File: src/rtl/imem_pkg.sv
// Shared definitions for the instruction memory and its byte-serial loader.
package imem_pkg;

    localparam int BYTES_PER_WORD = 4;
    localparam int IMEM_BYTES     = 400;

    typedef enum logic [2:0] {
        ST_IDLE,
        ST_ACCEPT,
        ST_WRITE,
        ST_DONE,
        ST_ERROR
    } ld_state_e;

endpackage

File: src/rtl/imem_loader.sv
// Streams 32-bit words into the byte-wide instruction memory, LSB first, and
// holds the core in reset until the image is loaded. Optional: IMEM_LOADER_CHECKSUM_EN.
module imem_loader
    import imem_pkg::*;
#(
    parameter int MEM_BYTES = IMEM_BYTES,
    parameter int BASE_ADDR = 0,
    parameter int CNT_W     = 8
) (
    input  logic             clk,
    input  logic             reset,
    input  logic             start,
    input  logic             in_valid,
    input  logic [31:0]      in_word,
    input  logic             in_last,
    output logic             in_ready,
    output logic             wr_en,
    output logic [31:0]      wr_addr,
    output logic [7:0]       wr_byte,
    output logic             busy,
    output logic             done,
    output logic             error,
    output logic [CNT_W-1:0] word_count,
    output logic             cpu_hold
`ifdef IMEM_LOADER_CHECKSUM_EN
    ,
    output logic [31:0]      checksum
`endif
);

    ld_state_e        state_q, state_d;
    logic [31:0]      addr_q, addr_d;
    logic [31:0]      shift_q, shift_d;
    logic             last_q, last_d;
    logic [1:0]       beat_q, beat_d;
    logic [CNT_W-1:0] cnt_q, cnt_d;
    logic             done_q, done_d;
    logic             error_q, error_d;
`ifdef IMEM_LOADER_CHECKSUM_EN
    logic [31:0]      csum_q, csum_d;
`endif

    always_comb begin
        state_d = state_q;
        addr_d  = addr_q;
        shift_d = shift_q;
        last_d  = last_q;
        beat_d  = beat_q;
        cnt_d   = cnt_q;
        done_d  = done_q;
        error_d = error_q;
`ifdef IMEM_LOADER_CHECKSUM_EN
        csum_d  = csum_q;
`endif
        case (state_q)
            ST_IDLE, ST_DONE, ST_ERROR: begin
                if (start) begin
                    addr_d  = 32'(BASE_ADDR);
                    cnt_d   = '0;
                    done_d  = 1'b0;
                    error_d = 1'b0;
`ifdef IMEM_LOADER_CHECKSUM_EN
                    csum_d  = '0;
`endif
                    state_d = ST_ACCEPT;
                end
            end
            ST_ACCEPT: begin
                if (in_valid) begin
                    // A word that would not fit entirely is dropped, never half-written.
                    if (addr_q + 32'(BYTES_PER_WORD) > 32'(MEM_BYTES)) begin
                        error_d = 1'b1;
                        state_d = ST_ERROR;
                    end else begin
                        shift_d = in_word;
                        last_d  = in_last;
                        beat_d  = 2'd0;
`ifdef IMEM_LOADER_CHECKSUM_EN
                        csum_d  = csum_q + in_word;
`endif
                        state_d = ST_WRITE;
                    end
                end
            end
            ST_WRITE: begin
                shift_d = shift_q >> 8;
                addr_d  = addr_q + 32'd1;
                beat_d  = beat_q + 2'd1;
                if (beat_q == 2'd3) begin
                    cnt_d = cnt_q + CNT_W'(1);
                    if (last_q) begin
                        done_d  = 1'b1;
                        state_d = ST_DONE;
                    end else begin
                        state_d = ST_ACCEPT;
                    end
                end
            end
            default: state_d = ST_IDLE;
        endcase
    end

    always_ff @(posedge clk or posedge reset) begin
        if (reset) begin
            state_q <= ST_IDLE;
            addr_q  <= '0;
            shift_q <= '0;
            last_q  <= 1'b0;
            beat_q  <= '0;
            cnt_q   <= '0;
            done_q  <= 1'b0;
            error_q <= 1'b0;
`ifdef IMEM_LOADER_CHECKSUM_EN
            csum_q  <= '0;
`endif
        end else begin
            state_q <= state_d;
            addr_q  <= addr_d;
            shift_q <= shift_d;
            last_q  <= last_d;
            beat_q  <= beat_d;
            cnt_q   <= cnt_d;
            done_q  <= done_d;
            error_q <= error_d;
`ifdef IMEM_LOADER_CHECKSUM_EN
            csum_q  <= csum_d;
`endif
        end
    end

    // Pure decode of registered state, so reset drops the write strobe at once.
    assign in_ready   = (state_q == ST_ACCEPT);
    assign wr_en      = (state_q == ST_WRITE);
    assign busy       = (state_q == ST_ACCEPT) || (state_q == ST_WRITE);
    assign wr_addr    = wr_en ? addr_q : '0;
    assign wr_byte    = wr_en ? shift_q[7:0] : '0;
    assign done       = done_q;
    assign error      = error_q;
    assign word_count = cnt_q;
    assign cpu_hold   = ~done_q;
`ifdef IMEM_LOADER_CHECKSUM_EN
    assign checksum   = csum_q;
`endif

endmodule

File: config.mk
export PLATFORM = ihp-sg13g2
export DESIGN_NAME = imem_loader
export DESIGN_NICKNAME = d
export VERILOG_FILES = /design/src/rtl/imem_pkg.sv /design/src/rtl/imem_loader.sv
export SDC_FILE = /design/constraint.sdc
export NUM_CORES = 1
export LEC_CHECK = 0
export ABC_AREA = 1
export ABC_CLOCK_PERIOD_IN_PS = 3000
export BUFFER_PORTS_ARGS = -buffer_cell sg13g2_buf_2
export CAP_MARGIN = 5
export CORE_MARGIN = 24
export CORE_UTILIZATION = 30
export DETAILED_ROUTE_END_ITERATION = 6
export MAX_ROUTING_LAYER = Metal4
export SLEW_MARGIN = 30
export SYNTH_ARGS = -nofsm -noshare
export SYNTH_HDL_FRONTEND = slang
export SYNTH_SLANG_ARGS = --single-unit
File: constraint.sdc
create_clock -name clk -period 3 [get_ports clk]
set_input_delay 0.6 -clock clk [delete_from_list [all_inputs] [get_ports clk]]
set_output_delay 0.6 -clock clk [all_outputs]
set_load 0.1 [all_outputs]
* Word-level counts from Yosys, hierarchy flattened
Cells that the tools add are included.
** Storage, ports and cells
- Flip-flop bits (word level) :: 80
- Input port bits :: 37
- Output and inout bits :: 54
- Logic and storage cells :: 65
** Cells by class
- Add/sub/neg operators :: 4
- $lt $le $gt $ge :: 1
- Equal/unequal tests :: 11
- Muxes and demuxes :: 26
- Bitwise gates (word level) :: 2
- Reduce and logical (&&, ||, !) cells :: 13
** Operators with widths (number)
- $mux 32 :: 4
- $pmux 32 s2 :: 2
- $add 32x1->32 const B :: 1
- $add 32x3->32 const B :: 1
- $gt 32x9->1 const B :: 1
- $mux 8 :: 3
- $pmux 8 s2 :: 1
- $mux 3 :: 4
- $reduce_and 3->1 :: 4
- $pmux 3 s3 :: 1
- $add 8x1->8 const B :: 1
- $reduce_and 4->1 :: 2
- $eq 3x2->1 const B :: 2
- $mux 2 :: 3
- $ne 2x1->1 const B :: 3
- $ne 2x2->1 const B :: 3
- $reduce_bool 2->1 :: 3
- $mux 1 :: 5
- $pmux 1 s2 :: 2
- $pmux 2 s2 :: 1
- $eq 3x1->1 const B :: 1
- $eq 3x3->1 const B :: 1
- $logic_not 3->1 :: 1
- $reduce_or 3->1 :: 1
- 5 further kinds :: 6

* Depth between registers and ports, before layout
- Depth in word-level cells :: 5
- Gate-level depth with buffers :: 18
- Mapped depth without buffers :: 16

* Worst setup path after synthesis
OpenSTA, ideal clock, no wires.
- Path type :: register to output
- From :: register state_q[0]
- To :: output port busy
- Data arrival time :: 1.874 ns
- Data required time :: 2.400 ns
- Slack :: 0.526 ns
- Stages on the path, launching flop included :: 5
- Buffers on the path :: 0
- Cells stage by stage :: dfrbpq_1 inv_1 nor3_1 inv_1 nand2_1
** On the way
- Word-level cells in the longest chain between the ends :: 2
- Elaborated cells between the ends (all ways) :: 3
- Those cells by class :: eq/ne (2); reduce/logical (1)
** Ends and longest elaborated chain
- start: declaration :: RTL line imem_loader.sv:31 : ld_state_e state_q, state_d;
- start signal: assignment :: RTL line imem_loader.sv:117 : state_q <= state_d;
- $eq 3x1->1
- via in_ready :: RTL line imem_loader.sv:16 : output logic in_ready,
- $logic_or 1x1->1 :: RTL line imem_loader.sv:134 : assign busy = (state_q == ST_ACCEPT) || (state_q == ST_WRITE);
- end: declaration :: RTL line imem_loader.sv:20 : output logic busy,
The timed path passes the listed nets, and every way through them passes these cells.

* Worst setup path in the final report
- From :: register state_q[1]
- To :: output port wr_byte[5]
** On the way
- Word-level cells in the longest chain between the ends :: 2
** Ends and longest elaborated chain
- $eq 3x2->1 :: RTL line imem_loader.sv:133 : assign wr_en = (state_q == ST_WRITE);
- $mux 8 :: RTL line imem_loader.sv:136 : assign wr_byte = wr_en ? shift_q[7:0] : '0;
- end: declaration :: RTL line imem_loader.sv:19 : output logic [7:0] wr_byte,
Every way passes these cells.

==> metrics.md <==
| Metric | Value |
|---|---|
| Outcome | finished with violations |
| Failing checks | max-fanout violations |
| Final Cycle Share | 79.9% |
| WP data arrival | 1.80 ns |
| Reg2reg end | shift_q[2]$_DFFE_PP0P_ |
| HPWL Detailed | 16700 um |
| Syn Inst Count | 660 |
| Worst-case reg-to-reg path depth | 15 |
| Critical path class | flip-flop to output port |
| Worst Tran Pin Value | 0.335 ns |
| Slowest cell on the critical path | buf_2 |
| Power share of the combinational group | 31.0% |
| Most frequent cells after synthesis | nand2_1, nor2_1, dfrbpq_1 |
| Initial Util | 31.1% |
| Fin nets | 827 |
| Seq/Total Area, Yosys | 44.2% |
| Highest clock rate | 417 MHz |
| H-tree levels | 4 |
| Largest net degree at the start of global routing | 17 |
| Reg2Reg Setup Slack | 0.74 ns |
| CP Launch Type | flip-flop |
| Share of layout cells above drive strength 1 | 16.5% |
| CTS sink count | 80 |
| Post_cts resized | 0 |
| Die W | 220 um |
| Total of max-cap violations | 0 |
| Post-route minimum period | 2.40 ns |
| Total gr overflow | 0 |
| Static Leak | 1170 nW |
| Area of the multi-input gates | 0.00438 mm2 |
| CTS buffer count | 17 |
| Vias per Instance | 5.80 |
| R2R Path Start | addr_q[2]$_DFFE_PP0P_ |
| Number of routed nets with antenna violations | 0 |
| CTS tree | built |
| Final setup viols | 0 |
| Post-route DRC | 0 |
| Synth Cell Area | 0.00887 mm2 |
| Core area | 0.0286 mm2 |
| CP Depth | 9 |
| First-pass GRT wire length | 30800 um |
| Initial antenna violation count | 0 |
| Top Family by Delay on Critical Path | buffers and inverters |
| Net Sw Power | 1.40 mW |
| Cell Chain, Critical Path | inv_1 -> nor2_1 -> inv_1 -> nor2_1 -> inv_1 -> buf_1 -> buf_1 -> nor2b_1 -> buf_2 |
| Clock Path Buffers | 2 |
| Pins over their slew limit | 0 |
| Relative slew slack | 86.6% |
| Flop pwr share | 43.5% |
| Worst Path Required | 2.40 ns |
| Post-CTS Hold Fix Bufs | 0 |
| Fillers | 1900 |
| Area share of the largest cell type after synthesis | 44.2% |
| Clk Tree Root Cell | buf_8 |
| Final setup TNS | 0 ns |
| Post-synthesis register bit count | 80 |
| RSZ-0062 raised after global routing | false |
| Critical Path Max Stage Delay | 0.23 ns |
| Crit-path most repeated cell | inv_1 |
| Final Hold Viols | 0 |
| Top cells by area, synth | dfrbpq_1, nand2_1, nor2_1 |
| Buf/Inv on CP | 6 |
| Routed length per instance | 26.2 um |
| Pre-antenna DRT Iters | 4 |
| Syn nets | 697 |
| Clock-pin transition on the worst setup and hold timing paths | 0.03 ns |
| Rows | 44 |
| Drt initial violations | 174 |
| Worst setup path start | state_q[1]$_DFFE_PP0P_ |
| Die height | 220 um |
| Design Power | 4.49 mW |
| Seq. cell area | 0.00392 mm2 |
| N_taps | 0 |
| Pwr/cell area | 424 mW/mm2 |
| Most common cell in the netlist | nand2_1 |
| Max Clock Skew | 0.00869 ns |
| Placer Congestion | 0.628 |
| Die ar. | 0.0484 mm2 |
| Area leader, netlist | dfrbpq_1 |
| Global Route Usage Sum | 7.81% |
| Diodes inserted | 0 |
| Layout area overhead | 19.2% |
| Worst-path fanout max | 8 |
| Max-fanout violation count | 1 |
| Avg Inst Size Synth | 13.4 um2 |
| Warnings from Yosys | 1 |
| Sw frac | 31.2% |
| Setup crit end | wr_byte[5] |
| Via count | 4573 |
| Final wirelength | 20600 um |
| IO Count | 91 |
| Worst skew pair latency | 0.30 ns |
| Max IR drop VDD | 5.98 mV |
| Top FF cell, synth | dfrbpq_1 |
| Hold WC Path Type | flip-flop to flip-flop |
| CP Capture Type | output port |
| P_int | 3.09 mW |
| Distinct cell type count after synthesis | 24 |
| Vias in the first global route | 4667 |
| Post-CTS setup buffers | 0 |
| PortBufs | 90 |
| Clk pwr share | 25.5% |
[sequential cells by signal, summed over array words and instances, names as in the netlist]
name,count
word_count,8
last_q,1
shift_q,32
error,1
beat_q,2
addr_q,32
state_q,3
done,1
[final cells by class]
type                    count  share of cell area (%)
repair buffers            139                    11.4
inverters                  59                    3.03
multi-input cells         493                    41.4
clock buffers              17                    7.08
flip-flops and latches     80                    37.0
[worst reg2reg max path, delay by kind of cell (launching register included)]
family | cells | stage delay, ns
flops | 1 | 0.22
buf+inv | 3 | 0.52
xor+xnor | 1 | 0.12
simple gates | 11 | 1.28
[through the flow]
stage / setup slack, ns / util (%) / hold slack, ns / instances / area (um2)
after global placement: 0.760 / 34.4 / 0.280 / 771 / 9830
after detailed placement: 0.746 / 34.4 / 0.286 / 771 / 9830
after floorplan: 0.526 / - / 0.270 / 660 / 8870
after CTS: 0.536 / 37.0 / 0.294 / 788 / 10600
after global routing: 0.353 / 37.0 / 0.307 / 788 / 10600
final: 0.603 / 37.0 / 0.292 / 788 / 10600
[cell usage in the layout, fill, tap and decap left out, drive strengths merged]
cell type,n
nand2,167
buf,156
nor2,103
dfrbpq,80
nand3,64
inv,59
a21oi,30
o21ai,26
nor2b,24
mux2,24
nor3,22
nand2b,10
xnor2,10
nand4,3
nand3b,3
a221oi,3
and3,2
a22oi,1
a21o,1
[routing by layer]
metal | routed length (um) | up-vias | share of wire, % | track usage (%)
Metal5 | 0 | - | 0 | -
Metal4 | 701 | 0 | 3.4 | 0.109
Metal3 | 9280 | 89 | 45 | 9.13
Metal2 | 10600 | 2042 | 52 | 13.8
Metal1 | - | 2442 | - | -
[cells by family after synthesis]
kind of cell | count (synthesis) | share of synthesized area [%]
simple gates | 398 | 36.4
buf+inv | 87 | 6.44
flops | 80 | 44.2
compound gates | 61 | 6.48
mux | 24 | 4.91
xor+xnor | 10 | 1.64
[power by group through the flow]
stage | clock network (mW) | registers (mW) | logic (mW)
2_1_floorplan | 0 | 2.01 | 1.01
3_3_place_gp | 0 | 1.96 | 1.39
3_5_place_dp | 0 | 1.97 | 1.41
4_1_cts | 1.16 | 1.96 | 1.41
5_1_grt | 1.20 | 1.97 | 1.54
6_report | 1.15 | 1.95 | 1.39
[how the worst min path moves through the flow]
stage                     cells past startpoint  slack (ns)                      end                     from
after detailed placement                      2        0.29  shift_q[24]$_DFFE_PP0P_  shift_q[24]$_DFFE_PP0P_
after floorplan                               2        0.27  shift_q[24]$_DFFE_PP0P_  shift_q[24]$_DFFE_PP0P_
final                                         2        0.29   shift_q[5]$_DFFE_PP0P_   shift_q[5]$_DFFE_PP0P_
after global placement                        2        0.28  shift_q[27]$_DFFE_PP0P_  shift_q[27]$_DFFE_PP0P_
after CTS                                     2        0.29   shift_q[5]$_DFFE_PP0P_   shift_q[5]$_DFFE_PP0P_
after global routing                          2        0.31   shift_q[6]$_DFFE_PP0P_   shift_q[6]$_DFFE_PP0P_
Power figures use the tool's default switching activity.
